==> config.mk <==
export PLATFORM = asap7
export DESIGN_NAME = lbp_window_fetch_flat
export DESIGN_NICKNAME = d
export VERILOG_FILES = /design/src/rtl/lbp_window_fetch_if.sv /design/src/rtl/lbp_window_fetch.sv /design/src/flat_wrapper.sv
export SDC_FILE = /design/constraint.sdc
export NUM_CORES = 1
export LEC_CHECK = 0
export ABC_CLOCK_PERIOD_IN_PS = 740
export BUFFER_PORTS_ARGS = -buffer_cell BUFx2_ASAP7_75t_R
export CORE_MARGIN = 0.5
export CORE_UTILIZATION = 40
export CORNER = TC
export CTS_BUF_LIST = BUFx8_ASAP7_75t_R
export DETAILED_ROUTE_END_ITERATION = 16
export PLACE_DENSITY = 0.65
export SYNTH_ARGS = -nofsm -noshare
export SYNTH_HDL_FRONTEND = slang
export SYNTH_SLANG_ARGS = --single-unit
==> constraint.sdc <==
# times in ps, capacitances in fF
create_clock -name clk -period 740 [get_ports clk]
set_clock_uncertainty 10 [all_clocks]
set_input_delay 37 -clock clk [delete_from_list [all_inputs] [get_ports clk]]
set_output_delay 37 -clock clk [all_outputs]
set_load 3 [all_outputs]
==> src/rtl/lbp_window_fetch_if.sv <==
// Handshake and memory-port bundle for the LBP 3x3 window fetcher.
// master = fetcher side, slave = environment (memory + downstream consumer).
interface lbp_window_fetch_if #(
    parameter int COL_BITS = 7,
    parameter int ROW_BITS = 7,
    parameter int DATA_W   = 8
);
    localparam int AW = COL_BITS + ROW_BITS;

    logic                start_i;
    logic                gray_req_o;
    logic [AW-1:0]       gray_addr_o;
    logic [DATA_W-1:0]   gray_data_i;
    logic                win_valid_o;
    logic                win_ready_i;
    logic [DATA_W-1:0]   center_o;
    logic [8*DATA_W-1:0] nbr_o;
    logic [AW-1:0]       pix_addr_o;
    logic                border_o;
    logic                done_o;

    modport master (
        input  start_i, gray_data_i, win_ready_i,
        output gray_req_o, gray_addr_o, win_valid_o, center_o, nbr_o,
               pix_addr_o, border_o, done_o
    );

    modport slave (
        output start_i, gray_data_i, win_ready_i,
        input  gray_req_o, gray_addr_o, win_valid_o, center_o, nbr_o,
               pix_addr_o, border_o, done_o
    );
endinterface

==> src/rtl/lbp_window_fetch.sv <==
// Raster-scans the image, reads each interior pixel's 3x3 (or plus-shaped) neighbourhood and
// presents it as a window; CHECK->OUT takes 11/7/1 cycles, and OUT holds until win_ready_i.
module lbp_window_fetch #(
    parameter int COL_BITS = 7,
    parameter int ROW_BITS = 7,
    parameter int DATA_W   = 8,
    parameter int MODE     = 0
) (
    input  logic               clk,
    input  logic               rst_n,
    lbp_window_fetch_if.master bus
);
    localparam int              AW     = COL_BITS + ROW_BITS;
    localparam logic [3:0]      LAST_K = (MODE == 1) ? 4'd4 : 4'd8;
    localparam logic [AW-1:0]   ZERO   = '0;
    localparam logic [AW-1:0]   ONE    = AW'(1);
    localparam logic [AW-1:0]   W_OFF  = ONE << COL_BITS;

    typedef enum logic [2:0] {
        S_IDLE, S_CHECK, S_FETCH, S_WAIT, S_OUT, S_DONE
    } state_t;

    state_t              state_q, state_d;
    logic [AW-1:0]       pix_q;
    logic [3:0]          k_q;
    logic [DATA_W-1:0]   win_q [9];
    logic                cap_vld_q;
    logic [3:0]          cap_slot_q;
    logic [3:0]          slot;
    logic [COL_BITS-1:0] col;
    logic [ROW_BITS-1:0] row;
    logic                is_border;
    logic                is_last;

    // Window slot 0 is the centre, slot n+1 holds neighbour n.
    function automatic logic [3:0] slot_of(input logic [3:0] kk);
        logic [3:0] s;
        s = kk;
        if (MODE == 1) begin
            case (kk)
                4'd1:    s = 4'd2;
                4'd2:    s = 4'd4;
                4'd3:    s = 4'd5;
                4'd4:    s = 4'd7;
                default: s = 4'd0;
            endcase
        end
        return s;
    endfunction

    function automatic logic [AW-1:0] offset_of(input logic [3:0] sl);
        logic [AW-1:0] o;
        case (sl)
            4'd1:    o = ZERO - W_OFF - ONE;
            4'd2:    o = ZERO - W_OFF;
            4'd3:    o = ZERO - W_OFF + ONE;
            4'd4:    o = ZERO - ONE;
            4'd5:    o = ONE;
            4'd6:    o = W_OFF - ONE;
            4'd7:    o = W_OFF;
            4'd8:    o = W_OFF + ONE;
            default: o = ZERO;
        endcase
        return o;
    endfunction

    assign col       = pix_q[COL_BITS-1:0];
    assign row       = pix_q[AW-1:COL_BITS];
    assign is_border = (row == '0) || (row == '1) || (col == '0) || (col == '1);
    assign is_last   = (pix_q == '1);
    assign slot      = slot_of(k_q);

    always_ff @(posedge clk or negedge rst_n) begin
        if (!rst_n) state_q <= S_IDLE;
        else        state_q <= state_d;
    end

    always_comb begin
        state_d         = state_q;
        bus.gray_req_o  = 1'b0;
        bus.gray_addr_o = '0;
        bus.win_valid_o = 1'b0;
        bus.border_o    = 1'b0;
        bus.done_o      = 1'b0;
        case (state_q)
            S_IDLE:  if (bus.start_i) state_d = S_CHECK;
            S_CHECK: state_d = is_border ? S_OUT : S_FETCH;
            S_FETCH: begin
                bus.gray_req_o  = 1'b1;
                bus.gray_addr_o = pix_q + offset_of(slot);
                if (k_q == LAST_K) state_d = S_WAIT;
            end
            S_WAIT:  state_d = S_OUT;
            S_OUT: begin
                bus.win_valid_o = 1'b1;
                bus.border_o    = is_border;
                if (bus.win_ready_i) state_d = is_last ? S_DONE : S_CHECK;
            end
            S_DONE: begin
                bus.done_o = 1'b1;
                state_d    = S_IDLE;
            end
            default: state_d = S_IDLE;
        endcase
    end

    // Read data arrives one cycle after its request, so the slot travels with a delayed strobe.
    always_ff @(posedge clk or negedge rst_n) begin
        if (!rst_n) begin
            pix_q      <= '0;
            k_q        <= '0;
            cap_vld_q  <= 1'b0;
            cap_slot_q <= '0;
            for (int i = 0; i < 9; i++) win_q[i] <= '0;
        end else begin
            cap_vld_q  <= (state_q == S_FETCH);
            cap_slot_q <= slot;
            if (cap_vld_q) win_q[cap_slot_q] <= bus.gray_data_i;
            case (state_q)
                S_IDLE: begin
                    if (bus.start_i) begin
                        pix_q <= '0;
                        for (int i = 0; i < 9; i++) win_q[i] <= '0;
                    end
                end
                S_CHECK: begin
                    k_q <= '0;
                    for (int i = 0; i < 9; i++) win_q[i] <= '0;
                end
                S_FETCH: k_q <= k_q + 4'd1;
                S_OUT:   if (bus.win_ready_i && !is_last) pix_q <= pix_q + ONE;
                default: ;
            endcase
        end
    end

    assign bus.center_o   = win_q[0];
    assign bus.pix_addr_o = pix_q;

    for (genvar n = 0; n < 8; n++) begin : g_nbr
        assign bus.nbr_o[n*DATA_W +: DATA_W] = win_q[n+1];
    end
endmodule

==> src/flat_wrapper.sv <==
// flat-port wrapper written by rule: the top's interface ports become plain ports
module lbp_window_fetch_flat 
#(
    parameter int COL_BITS = 7,
    parameter int ROW_BITS = 7,
    parameter int DATA_W   = 8,
    parameter int MODE     = 0
)
  (clk, rst_n, bus_start_i, bus_gray_data_i, bus_win_ready_i, bus_gray_req_o, bus_gray_addr_o, bus_win_valid_o, bus_center_o, bus_nbr_o, bus_pix_addr_o, bus_border_o, bus_done_o);
  lbp_window_fetch_if #(.COL_BITS(COL_BITS), .ROW_BITS(ROW_BITS), .DATA_W(DATA_W)) bus_i ();
  input  logic clk;
  input  logic rst_n;
  input wire logic [$bits(bus_i.start_i)-1:0] bus_start_i;
  input wire logic [$bits(bus_i.gray_data_i)-1:0] bus_gray_data_i;
  input wire logic [$bits(bus_i.win_ready_i)-1:0] bus_win_ready_i;
  output wire logic [$bits(bus_i.gray_req_o)-1:0] bus_gray_req_o;
  output wire logic [$bits(bus_i.gray_addr_o)-1:0] bus_gray_addr_o;
  output wire logic [$bits(bus_i.win_valid_o)-1:0] bus_win_valid_o;
  output wire logic [$bits(bus_i.center_o)-1:0] bus_center_o;
  output wire logic [$bits(bus_i.nbr_o)-1:0] bus_nbr_o;
  output wire logic [$bits(bus_i.pix_addr_o)-1:0] bus_pix_addr_o;
  output wire logic [$bits(bus_i.border_o)-1:0] bus_border_o;
  output wire logic [$bits(bus_i.done_o)-1:0] bus_done_o;
  assign bus_i.start_i = bus_start_i;
  assign bus_i.gray_data_i = bus_gray_data_i;
  assign bus_i.win_ready_i = bus_win_ready_i;
  assign bus_gray_req_o = bus_i.gray_req_o;
  assign bus_gray_addr_o = bus_i.gray_addr_o;
  assign bus_win_valid_o = bus_i.win_valid_o;
  assign bus_center_o = bus_i.center_o;
  assign bus_nbr_o = bus_i.nbr_o;
  assign bus_pix_addr_o = bus_i.pix_addr_o;
  assign bus_border_o = bus_i.border_o;
  assign bus_done_o = bus_i.done_o;
  lbp_window_fetch #(.COL_BITS(COL_BITS), .ROW_BITS(ROW_BITS), .DATA_W(DATA_W), .MODE(MODE)) u_core (.clk(clk), .rst_n(rst_n), .bus(bus_i));
endmodule
# Word-level counts from Yosys, hierarchy flattened
# Memory sizes are Yosys's and may differ from the RTL's.
# Cells that the tools add are included.
dict set report totals {
  ff_bits 98
  mem_bits_ro 224
  in_bits 12
  output_inout_bits 104
  word_cells 69
  memories 1
}
dict set report op_classes {
  add_sub_neg 3
  n_lt_le_gt_ge 2
  eq_ne 13
  n_mux 22
  bitwise_logic 1
  n_reduce_logical 13
}
# name words word_bits read_ports rd_clocked_by_memory_dff wr line
set mem_list {}
lappend mem_list {{(no name shown)} 16 14 1 0 0 lbp_window_fetch.sv:53} ;# case (sl)
# op n
set ops {}
lappend ops {{two-way mux 72 bit} 2}
lappend ops {{one-hot mux 72 bit (2 select lines)} 1}
lappend ops {{bitwise mux 72 bit} 1}
lappend ops {{two-way mux 14 bit} 4}
lappend ops {{demux 8 bit (select 4 bit)} 1}
lappend ops {{one-hot mux 14 bit (2 select lines)} 1}
lappend ops {{two-way mux 3 bit} 5}
lappend ops {{one-hot mux 3 bit (5 select lines)} 1}
lappend ops {{adder 14 x 1 -> 14 bit, second input constant} 1}
lappend ops {{adder 14 bit} 1}
lappend ops {{== test 14 bit, second input constant} 1}
lappend ops {{== test 7 bit, second input constant} 2}
lappend ops {{zero test 7 bit} 2}
lappend ops {{two-way mux 8 bit} 1}
lappend ops {{one-hot mux 4 bit (2 select lines)} 1}
lappend ops {{== test 3 x 2 -> 1 bit, second input constant} 2}
lappend ops {{== test 3 bit, second input constant} 2}
lappend ops {{AND reduction 3 bit} 2}
lappend ops {{greater-or-equal comparator 5 bit, second input constant} 1}
lappend ops {{less-than comparator 5 x 1 -> 1 bit, second input constant} 1}
lappend ops {{NOT 4 -> 5 bit} 1}
lappend ops {{adder 4 x 1 -> 4 bit, second input constant} 1}
lappend ops {{== test 4 bit, second input constant} 1}
lappend ops {{two-way mux 1 bit} 4}
lappend ops {{8 further kinds} 14}

# Longest topological paths before layout
# Gate-level depths: netlist of the first run.
dict set report depth {
  depth_word 9
  ltp_mapped 16
  mapped_depth_nobuf 13
}

# Worst setup path before layout of the first run
# OpenSTA, ideal clock, no wires.
dict set report synth_path {
  kind {register -> output}
  startpoint {register u_core.k_q[0]}
  endpoint {output bus_gray_addr_o[12]}
  t_arrival_ps 521.9
  required_ps 693.0
  slack_ps 171.1
  path_stages_with_launch 17
  path_buffers 3
  cell_sequence {DFFASRHQNx1 -> BUFx3 -> INVx1 -> BUFx3 -> OR3x1 -> AND2x2 -> INVx1 -> BUFx2 -> FAx1 -> AND4x1 -> AO221x1 -> AO22x1 -> OA211x2 -> OR4x1 -> AND2x2 -> XNOR2x2 -> AND2x2}
}
dict set report synth_via {
  elab_chain_cells 4
}
# element line
set synth_lines {}
lappend synth_lines {{from (decl)} lbp_window_fetch.sv:25} ;# logic [3:0] k_q;
lappend synth_lines {{from (signal assigned)} lbp_window_fetch.sv:130} ;# S_FETCH: k_q <= k_q + 4'd1;
lappend synth_lines {{memory (16 x 14 bit)} n/a}
lappend synth_lines {{two-way mux 14 bit} lbp_window_fetch.sv:85} ;# case (state_q)
lappend synth_lines {{adder 14 bit} lbp_window_fetch.sv:90} ;# bus.gray_addr_o = pix_q + offset_of(slot);
lappend synth_lines {{two-way mux 14 bit} lbp_window_fetch.sv:85}
lappend synth_lines {{to (decl)} flat_wrapper.sv:17} ;# output wire logic [$bits(bus_i.gray_addr_o)-1:0] bus_gray_addr_o;
# Every way passes these cells. The select of a mux whose other input is x is not followed.

# Final worst setup path of the first run
dict set report layout_path {
  startpoint {register u_core.k_q[1]}
  endpoint {output bus_gray_addr_o[10]}
}
# Same word-level chain as after synthesis.

==> results by group, run 1 <==
Run status
  • Status: completed

Clock tree
  • Worst-Skew Late Latency: 56 ps
  • Post-CTS setup buffer count: 0
  • Post_cts resized: 0
  • Clock-pin slew on the worst setup and hold paths: 22 ps
  • CTS root buffer: BUFx8
  • CTS tree: done
  • Post-CTS Hold Fix Bufs: 3
  • H-Tree Depth: 3
  • CTS buffer count: 9
  • CTS Sinks: 98
  • CTS Buffer Depth: 2

Synthesis
  • Syn Std Cell Area: 85.3 sq um
  • Main combinational cell family by area after synthesis: simple AND/OR/NAND/NOR gates
  • Synthesized flop and latch total: 98
  • Post-synth ARST share: 100%
  • Cell taking the most area after synthesis: DFFASRHQNx1
  • Syn Inst Count: 632
  • Xor and xnor area share after synthesis: 3.97%
  • Post-synthesis area per instance: 0.135 sq um
  • Share of the synthesized area in the top cell type: 43.6%
  • YS warnings: 1
  • Area share of fa/ha/maj cells after synthesis: 0.239%
  • Top cells by area, synth: DFFASRHQNx1, OA211x2, NAND2x1
  • Post-synthesis compound-gate area fraction: 19.5%
  • Ys flop type: DFFASRHQNx1
  • Synth cell types: 40
  • Seq/Total Area, Yosys: 43.6%
  • Simple-gate share of the synthesized area: 22.5%

Floorplan
  • Row cnt: 53
  • Die Area: 243 sq um
  • Num ports: 116
  • Die Y: 15.6 um
  • Initial core utilization: 41.0%
  • Core area: 208 sq um
  • Die Wd: 15.6 um

Detailed routing
  • Final ANT Viol Nets: 0
  • Final WL: 1840 um
  • Vias per Instance: 6.85
  • WL per Instance: 1.99 um
  • Initial DRC Count: 199
  • Residual DRC: 0
  • DR pass1 iterations: 3
  • Via count: 6315

Finish
  • P&R area growth vs syn: 17.3%
  • Antenna Cells: 0
  • Share of post-route cells with drive strength above 1: 35.8%
  • Nets: 824

Pwr
  • Sequential power share: 31.5%
  • Cell internal pwr: 204 uW
  • Clock network power share: 30.1%
  • Combinational group share of total power: 38.4%
  • Peak supply drop: 1.11 mV
  • P_leak: 0.0837 uW
  • PD cells: 3660 nW/um^2
  • Net Sw Frac: 44.3%
  • NetSw: 162 uW

STA
  • Fin. Hold Viols: 0
  • Min Tclk post-route: 668 ps
  • Worst Hold Margin: 9.42 ps
  • Count of pins over their slew limit: 0
  • Max_slew headroom: 42.3%
  • Setup violators final: 0
  • Fin crit share: 90.2%
  • TNS Setup: 0 ps
  • FMAX: 1.50 GHz
  • RSZ-0062 raised after global routing: no
  • Worst Max-Slew Pin Slew: 185 ps

Critical path
  • CP delay by family, top: simple AND/OR/NAND/NOR gates
  • CP max stage cell: DFFASRHQNx1
  • Buf+Inv Stages, Crit Path: 3
  • CP peak stage delay: 90 ps
  • WS Path Type: register to primary output
  • Element type at the critical path start: register
  • Crit-path cells: INVx1 -> OR4x1 -> AND2x2 -> INVx1 -> FAx1 -> AND4x1 -> AO221x1 -> AO22x1 -> OA211x2 -> OR4x1 -> OA21x2 -> XNOR2x2 -> AND2x2 -> BUFx2
  • Critical path arrival: 621 ps
  • Crit path capture type: primary output
  • Crit-path max FO: 11
  • CP Data Required Time: 693 ps

Global routing
  • Grt M2 use: 24.2%
  • M3 Use GR: 16.7%
  • Grt ovf: 0
  • Total GRT Usage: 9.15%
  • Vias in the first global route: 5524
  • First-pass GRT wire length: 2880 um
  • M4 Resource Use GR: 1.93%
  • Gr busiest metal: M2
  • Largest net degree at the start of global routing: 73

Placement
  • Global placement routability congestion: 0.549
  • Port buffer count: 115
  • Hpwl dp: 1260 um

Worst hold path
  • Worst min-delay path category: input pin to async pin

Run
  • MaxCap Viol Count: 0
==> synthesized netlist by cell type (all sizes together), types with 3 or more instances <==
master,n
OR3,29
BUF,52
AND2,26
XNOR2,20
OA21,10
OA211,78
AND3,19
OR4,12
INV,106
DFFASRHQN,98
AO21,21
AND4,10
OR2,9
AOI21,6
OAI21,9
NOR2,13
OA22,3
NAND2,87
==> layout make-up <==
type	count	area, sq um
repair buffers	123	9.05
clock buffers	9	1.57
clock inverters	7	0.744
flip-flops and latches	98	37.1
multi-input cells	375	39.5
tie cells	98	4.29
fillers	1116	108
inverters	106	4.67
well taps	106	3.09
==> worst register-to-register path, stage by stage (launching register included) <==
cell,delay (ps)
DFFASRHQNx1,102
OR4x1,68
OR4x1,51
OR4x1,51
NAND2x2,30
OR4x1,53
OR3x2,34
OR2x2,23
XNOR2x1,23
AND2x4,21
==> placed cells by master, fill, tap and decap left out, drive strengths merged, types with 12 or more instances in the layout <==
cell type / n
BUF: 132
INV: 113
DFFASRHQN: 98
TIEHI: 98
NAND2: 87
OA211: 78
OR3: 29
AND2: 26
AO21: 21
XNOR2: 20
AND3: 19
NOR2: 13
OR4: 12
==> logic make-up (layout without fill, tap and decap cells) <==
group | Yosys count | in the layout
AND/OR/NAND/NOR | 211 | 211
buffers and inverters | 158 | 245
AO/OA/AOI/OAI | 142 | 142
flip-flops | 98 | 98
XOR/XNOR | 21 | 21
adder cells (fa/ha/maj) | 1 | 1
other | 1 | 98
==> metal layers <==
| layer | wire length, um | vias to the layer above |
|---|---|---|
| M1 | - | 2345 |
| M2 | 755 | 3523 |
| M3 | 851 | 397 |
| M4 | 185 | 50 |
| M5 | 43 | 0 |
| M6 | 0 | 0 |
| M7 | 0 | - |
==> sequential cells by signal, summed over array words and instances, names as in the netlist <==
| name | count |
|---|---|
| u_core.state_q | 3 |
| u_core.bus.pix_addr_o | 14 |
| u_core.cap_vld_q | 1 |
| u_core.bus.center_o | 8 |
| u_core.bus.nbr_o | 64 |
| u_core.k_q | 4 |
| u_core.cap_slot_q | 4 |
==> stage by stage <==
| stage | area [sq um] | utilization, % | setup WS, ps | std cells | total power (uW) |
|---|---|---|---|---|---|
| after CTS | 100 | 48.1 | 76.4 | 922 | 368 |
| final | 100 | 48.1 | 72.3 | 922 | 366 |
| after detailed placement | 97.5 | 46.9 | 140 | 903 | 258 |
| after global routing | 100 | 48.1 | 48.1 | 922 | 381 |
| after floorplan | 89.5 | - | 171 | 729 | 240 |
| after global placement | 97.5 | 46.9 | 144 | 903 | 259 |
==> power by group through the flow <==
stage / Combinational (uW) / Sequential [uW] / Clock, uW
finish: 141 / 116 / 110
global route: 148 / 116 / 116
CTS: 141 / 115 / 111
detailed placement: 140 / 118 / 0
global placement: 141 / 118 / 0
floorplan: 133 / 106 / 0
==> final timing paths <==
check                                                           start                                     to  slack, ps  depth (start not counted)
worst max-delay path                        u_core.k_q[1]$_DFFE_PN0P_                    bus_gray_addr_o[10]         72                         14
worst min-delay path                                            rst_n         u_core.bus.nbr_o[38]$_DFF_PN0_          9                          3
worst max register to register   u_core.bus.pix_addr_o[3]$_DFFE_PN0P_   u_core.bus.pix_addr_o[6]$_DFFE_PN0P_        258                          9
worst min register to register  u_core.bus.pix_addr_o[13]$_DFFE_PN0P_  u_core.bus.pix_addr_o[13]$_DFFE_PN0P_         68                          1
max in group asynchronous                                       rst_n   u_core.bus.pix_addr_o[3]$_DFFE_PN0P_        572                          4
min in group clk                                   bus_gray_data_i[4]         u_core.bus.nbr_o[36]$_DFF_PN0_         16                          2
No activity file was read; power rests on OpenSTA's default activity.
==> run 2, diff against run 1 <==
CORE_MARGIN = default   (was 0.5)
==> results by group, run 2 (synthesis results as in run 1) <==
Run status
  • Status: completed

Pwr
  • Net Sw Frac: 43.9%
  • Sequential power share: 31.8%
  • P_leak: 0.0835 uW
  • Combinational group share of total power: 38.8%
  • Clock network power share: 29.4%
  • Power Total: 363 uW
  • Peak supply drop: 1.23 mV
  • NetSw: 160 uW
  • Cell internal pwr: 204 uW
  • PD cells: 3620 nW/um^2

Detailed routing
  • Via count: 6357
  • WL per Instance: 2.05 um
  • Final ANT Viol Nets: 0
  • Final WL: 1890 um
  • Residual DRC: 0
  • Vias per Instance: 6.89
  • Initial DRC Count: 209
  • DR pass1 iterations: 4

Worst hold path
  • Worst min-delay path category: input pin to async pin

Placement
  • Hpwl dp: 1300 um
  • Port buffer count: 115
  • Global placement routability congestion: 0.560

Critical path
  • CP max stage cell: DFFASRHQNx1
  • Critical path arrival: 620 ps
  • RR Startpoint: u_core.bus.pix_addr_o[3]$_DFFE_PN0P_
  • WS Path Type: register to primary output
  • Buf+Inv Stages, Crit Path: 3
  • CP delay by family, top: simple AND/OR/NAND/NOR gates
  • CP Data Required Time: 693 ps
  • Crit-path max FO: 11
  • Most frequent cell on the critical path: AND2x2
  • Worst R2R Path Depth: 9
  • Critical R2R Capture: u_core.bus.pix_addr_o[6]$_DFFE_PN0P_
  • Crit path capture type: primary output
  • Reg2Reg Setup Slack: 259 ps
  • Element type at the critical path start: register
  • CP peak stage delay: 91 ps
  • Crit-path cells: INVx1 -> OR4x1 -> AND2x2 -> INVx1 -> FAx1 -> AND4x1 -> AO221x1 -> AO22x1 -> OA211x2 -> OR4x1 -> AND2x2 -> XNOR2x2 -> AND2x2 -> BUFx2

Floorplan
  • Die Wd: 16.6 um
  • Die Area: 276 sq um
  • Core area: 208 sq um
  • Initial core utilization: 41.0%
  • Row cnt: 53
  • Die Y: 16.6 um
  • Num ports: 116

Finish
  • Max reg flops: 64
  • Nets: 824
  • Antenna Cells: 0
  • Share of post-route cells with drive strength above 1: 35.7%
  • Fill cell count: 1098
  • Most frequent cells in the layout: BUFx2, INVx1, DFFASRHQNx1, TIEHIx1, NAND2x1
  • P&R area growth vs syn: 17.7%
  • Commonest non-fill, non-tap cell in the layout: BUFx2

STA
  • Setup violators final: 0
  • Max_slew headroom: 27.3%
  • FMAX: 1.50 GHz
  • Fin. Hold Viols: 0
  • Min Tclk post-route: 667 ps
  • RSZ-0062 raised after global routing: no
  • Count of pins over their slew limit: 0
  • TNS Setup: 0 ps
  • Fin crit share: 90.1%
  • Worst Max-Slew Pin Slew: 232 ps

Clock tree
  • Post-CTS setup buffer count: 0
  • Post_cts resized: 0
  • CTS buffer count: 9
  • Worst-Skew Late Latency: 56 ps
  • Post-CTS Hold Fix Bufs: 3
  • H-Tree Depth: 3
  • Clock-pin slew on the worst setup and hold paths: 21 ps
  • CTS Sinks: 98
  • CTS tree: done
  • CTS Buffer Depth: 2
  • CTS root buffer: BUFx8

Global routing
  • Total GRT Usage: 8.23%
  • First-pass GRT wire length: 2980 um
  • Largest net degree at the start of global routing: 73
  • Vias in the first global route: 5568
  • Grt ovf: 0

Run
  • MaxCap Viol Count: 0
-- run 2: cell types whose count changed in the layout (fill, tap and decap cells not counted), sizes merged --
| cell | previous run | this run |
|---|---|---|
| CKINVDC | 0 | 2 |
| INV | 113 | 111 |
-- run 2: area by class of cell --
cell class | instances | area [sq um] | area share, %
tap | 106 | 3.09 | 3.08
tie | 98 | 4.29 | 4.27
inverter | 106 | 4.67 | 4.65
timing repair buffer | 123 | 9.05 | 9.02
clock inverter | 7 | 1.08 | 1.08
sequential | 98 | 37.1 | 37.0
clock buffer | 9 | 1.57 | 1.57
multi-input combinational | 375 | 39.5 | 39.3
-- run 2: layer usage --
| metal | routed length [um] | global-route usage, % | up-vias | share of wire (%) |
|---|---|---|---|---|
| M4 | 179 | 2.52 | 51 | 9.5 |
| M6 | 0 | 0 | 0 | 0 |
| M2 | 804 | 21.3 | 3595 | 43 |
| M3 | 867 | 15.0 | 366 | 46 |
| M1 | - | - | 2345 | - |
| M7 | 0 | 0 | - | 0 |
| M5 | 38 | 1.73 | 0 | 2.0 |
-- run 2: how the worst max path moves through the flow --
stage	startpoint	to	depth (start not counted)
global placement	u_core.k_q[0]$_DFFE_PN0P_	bus_gray_addr_o[10]	14
detailed placement	u_core.k_q[1]$_DFFE_PN0P_	bus_gray_addr_o[10]	14
floorplan	u_core.k_q[0]$_DFFE_PN0P_	bus_gray_addr_o[12]	16
global route	u_core.k_q[1]$_DFFE_PN0P_	bus_gray_addr_o[12]	14
finish	u_core.k_q[1]$_DFFE_PN0P_	bus_gray_addr_o[12]	14
CTS	u_core.k_q[1]$_DFFE_PN0P_	bus_gray_addr_o[12]	14
-- run 2: power by group through the flow --
| stage | clock network, uW | registers [uW] | logic, uW |
|---|---|---|---|
| 2_1_floorplan | 0 | 106 | 133 |
| 3_3_place_gp | 0 | 118 | 141 |
| 3_5_place_dp | 0 | 118 | 140 |
| 4_1_cts | 108 | 115 | 141 |
| 5_1_grt | 113 | 116 | 148 |
| 6_report | 107 | 116 | 141 |
-- run 2: worst register-to-register path, stage by stage, from the launching register on --
cell and delay [ps]:
DFFASRHQNx1 100, OR4x1 70, OR4x1 52, OR4x1 51, NAND2x2 29, OR4x1 52, OR3x2 35, OR2x2 23
XNOR2x1 23, AND2x4 21
-- run 2: through the flow --
stage / setup slack, ps / cells / util (%) / cell area (sq um) / hold WS [ps]
after floorplan: 171 / 729 / - / 89.5 / 5.84
after global placement: 145 / 903 / 46.9 / 97.5 / 44.5
after detailed placement: 138 / 903 / 46.9 / 97.5 / 45.4
after CTS: 73.8 / 922 / 48.3 / 100 / 4.42
after global routing: 43.9 / 922 / 48.3 / 100 / 7.38
final: 73.1 / 922 / 48.3 / 100 / 6.79
==> run 3, diff against run 2 <==
ABC_CLOCK_PERIOD_IN_PS = 580   (was 740)
CAP_MARGIN = 10   (was default)
PLACE_DENSITY = 0.67   (was 0.65)
clock period = 580 ps   (was 740 ps; I/O delays follow)
==> results by group, run 3 (synthesis results as in run 1) <==
Finish
  • Final Cell Area: 101 sq um
  • Multi-input gate area: 39.5 sq um
  • Nets: 834
  • Finished Layout Cells: 932
  • Commonest non-fill, non-tap cell in the layout: BUFx2
  • Most frequent cells in the layout: BUFx2, INVx1, DFFASRHQNx1, TIEHIx1, NAND2x1
  • Antenna Cells: 0
  • Register area: 37.1 sq um
  • P&R area growth vs syn: 19.0%
  • Max reg flops: 64
  • Final core occ: 48.8%
  • Share of post-route cells with drive strength above 1: 36.9%
  • Fill cell count: 1135

Placement
  • Port buffer count: 115
  • Dpl cells: 909
  • Hpwl dp: 1310 um
  • Global placement routability congestion: 0.559
  • DP Area: 98.0 sq um

Detailed routing
  • Via count: 6370
  • DR pass1 iterations: 4
  • Residual DRC: 0
  • WL M2: 796 um
  • Initial DRC Count: 186
  • WL per Instance: 2.02 um
  • Final WL: 1880 um
  • Vias per Instance: 6.83
  • Final ANT Viol Nets: 0
  • DR WL M3: 865 um
  • Routed wl M4: 184 um

Pwr
  • PD cells: 4640 nW/um^2
  • Peak supply drop: 1.63 mV
  • P_leak: 0.0865 uW

STA
  • Setup violators final: 0
  • Worst Hold Margin: -0.542 ps
  • Fin. Hold Viols: 1
  • FMAX: 1.76 GHz
  • TNS Setup: 0 ps
  • Worst Max-Slew Pin Slew: 231 ps
  • Min Tclk post-route: 568 ps
  • Fin crit share: 97.9%
  • Max_slew headroom: 27.8%
  • Count of pins over their slew limit: 0

Run status
  • Status: finished, violations left
  • Failing checks: hold timing

Clock tree
  • Clock-pin slew on the worst setup and hold paths: 20 ps
  • CTS root buffer: BUFx8
  • CTS buffer count: 9
  • CTS Buffer Depth: 2
  • CTS Sinks: 98
  • CTS tree: done
  • H-Tree Depth: 3
  • Worst-Skew Late Latency: 56 ps

Floorplan
  • Die Wd: 16.6 um
  • Core area: 208 sq um
  • Initial core utilization: 41.0%
  • Die Area: 276 sq um
  • Die Y: 16.6 um
  • Row cnt: 53
  • Num ports: 116

Critical path
  • Critical path arrival: 529 ps
  • CP peak stage delay: 71 ps
  • Element type at the critical path start: register
  • Crit path capture type: primary output
  • CP max stage cell: DFFASRHQNx1
  • Crit-path max FO: 10
  • Crit-path cells: BUFx6f -> AND4x1 -> OA31x2 -> FAx1 -> AND4x1 -> AO221x1 -> AO22x1 -> OA211x2 -> OR4x1 -> AND2x2 -> XNOR2x2 -> AND2x2 -> BUFx2
  • CP Data Required Time: 541 ps
  • WS Path Type: register to primary output

Global routing
  • Vias in the first global route: 5509
  • Largest net degree at the start of global routing: 59
  • First-pass GRT wire length: 2910 um
  • Grt ovf: 0
  • Total GRT Usage: 8.07%

Worst hold path
  • Worst min-delay path category: input pin to async pin

Run
  • MaxCap Viol Count: 0
-- run 3: cell types whose count changed in the layout (fill, tap and decap cells not counted), moves of 2 or more --
cell / change
INVx2: +4
BUFx6f: +2
BUFx3: +8
INVx1: -3
INVx4: -3
-- run 3: layout make-up --
type / count / area share [%]
multi-input cells: 375 / 38.9
clock inverters: 7 / 1.05
inverters: 106 / 4.64
flip-flops and latches: 98 / 36.6
well taps: 106 / 3.05
clock buffers: 9 / 1.55
tie cells: 98 / 4.22
repair buffers: 133 / 9.94
-- run 3: worst max-delay path, delay by kind of cell, from the launching register on --
kind,cells,cell delay (ps)
AOI/OAI and AO/OA,4,138
xor gates and xnor gates,1,28
adders and majority gates,1,30
buffers and inverters,2,51
DFF,1,71
and+or+nand+nor,5,151
-- run 3: what timing repair did --
item | in CTS | in global routing
endpoints found under the setup margin | 2 | 2
endpoints found under the hold margin | 32 | 0
gates cloned | 0 | 1
resized for setup | 6 | 4
pin swaps | 2 | 6
setup buffers | 0 | 5
hold buffers | 1 | 0
-- run 3: worst paths after layout --
path	start	to	slack [ps]	cells past startpoint
min in group clk	bus_gray_data_i[0]	u_core.bus.nbr_o[32]$_DFF_PN0_	9	2
worst max register to register	u_core.bus.pix_addr_o[4]$_DFFE_PN0P_	u_core.bus.pix_addr_o[6]$_DFFE_PN0P_	108	9
worst min-delay path	rst_n	u_core.bus.nbr_o[34]$_DFF_PN0_	-0.5	2
max in group asynchronous	rst_n	u_core.bus.center_o[7]$_DFF_PN0_	413	3
worst min register to register	u_core.k_q[3]$_DFFE_PN0P_	u_core.cap_slot_q[3]$_DFF_PN0_	58	1
worst max-delay path	u_core.k_q[2]$_DFFE_PN0P_	bus_gray_addr_o[12]	12	13
-- run 3: metrics by stage --
step | setup slack, ps | hold WS, ps | power [uW]
2_1_floorplan | 19.1 | -2.16 | 306
3_3_place_gp | 62.6 | 54.3 | 333
3_5_place_dp | 57.3 | 55.5 | 331
4_1_cts | 1.06 | 6.70 | 468
5_1_grt | -1.35 | 4.16 | 489
6_report | 12.1 | -0.542 | 471
-- run 3: power breakdown --
part	internal, uW	switching (uW)	total [uW]
registers	127	18.6	145
logic	77.7	110	188
clock network	59.8	78.0	138
-- run 3: per-layer routing --
metal  up-vias  GRT usage [%]  share of wire (%)
M4          49           1.83                9.8
M7           -              0                  0
M1        2364              -                  -
M6           0              0                  0
M3         396           14.9                 46
M2        3561           21.0                 42
M5           0           1.94                2.0
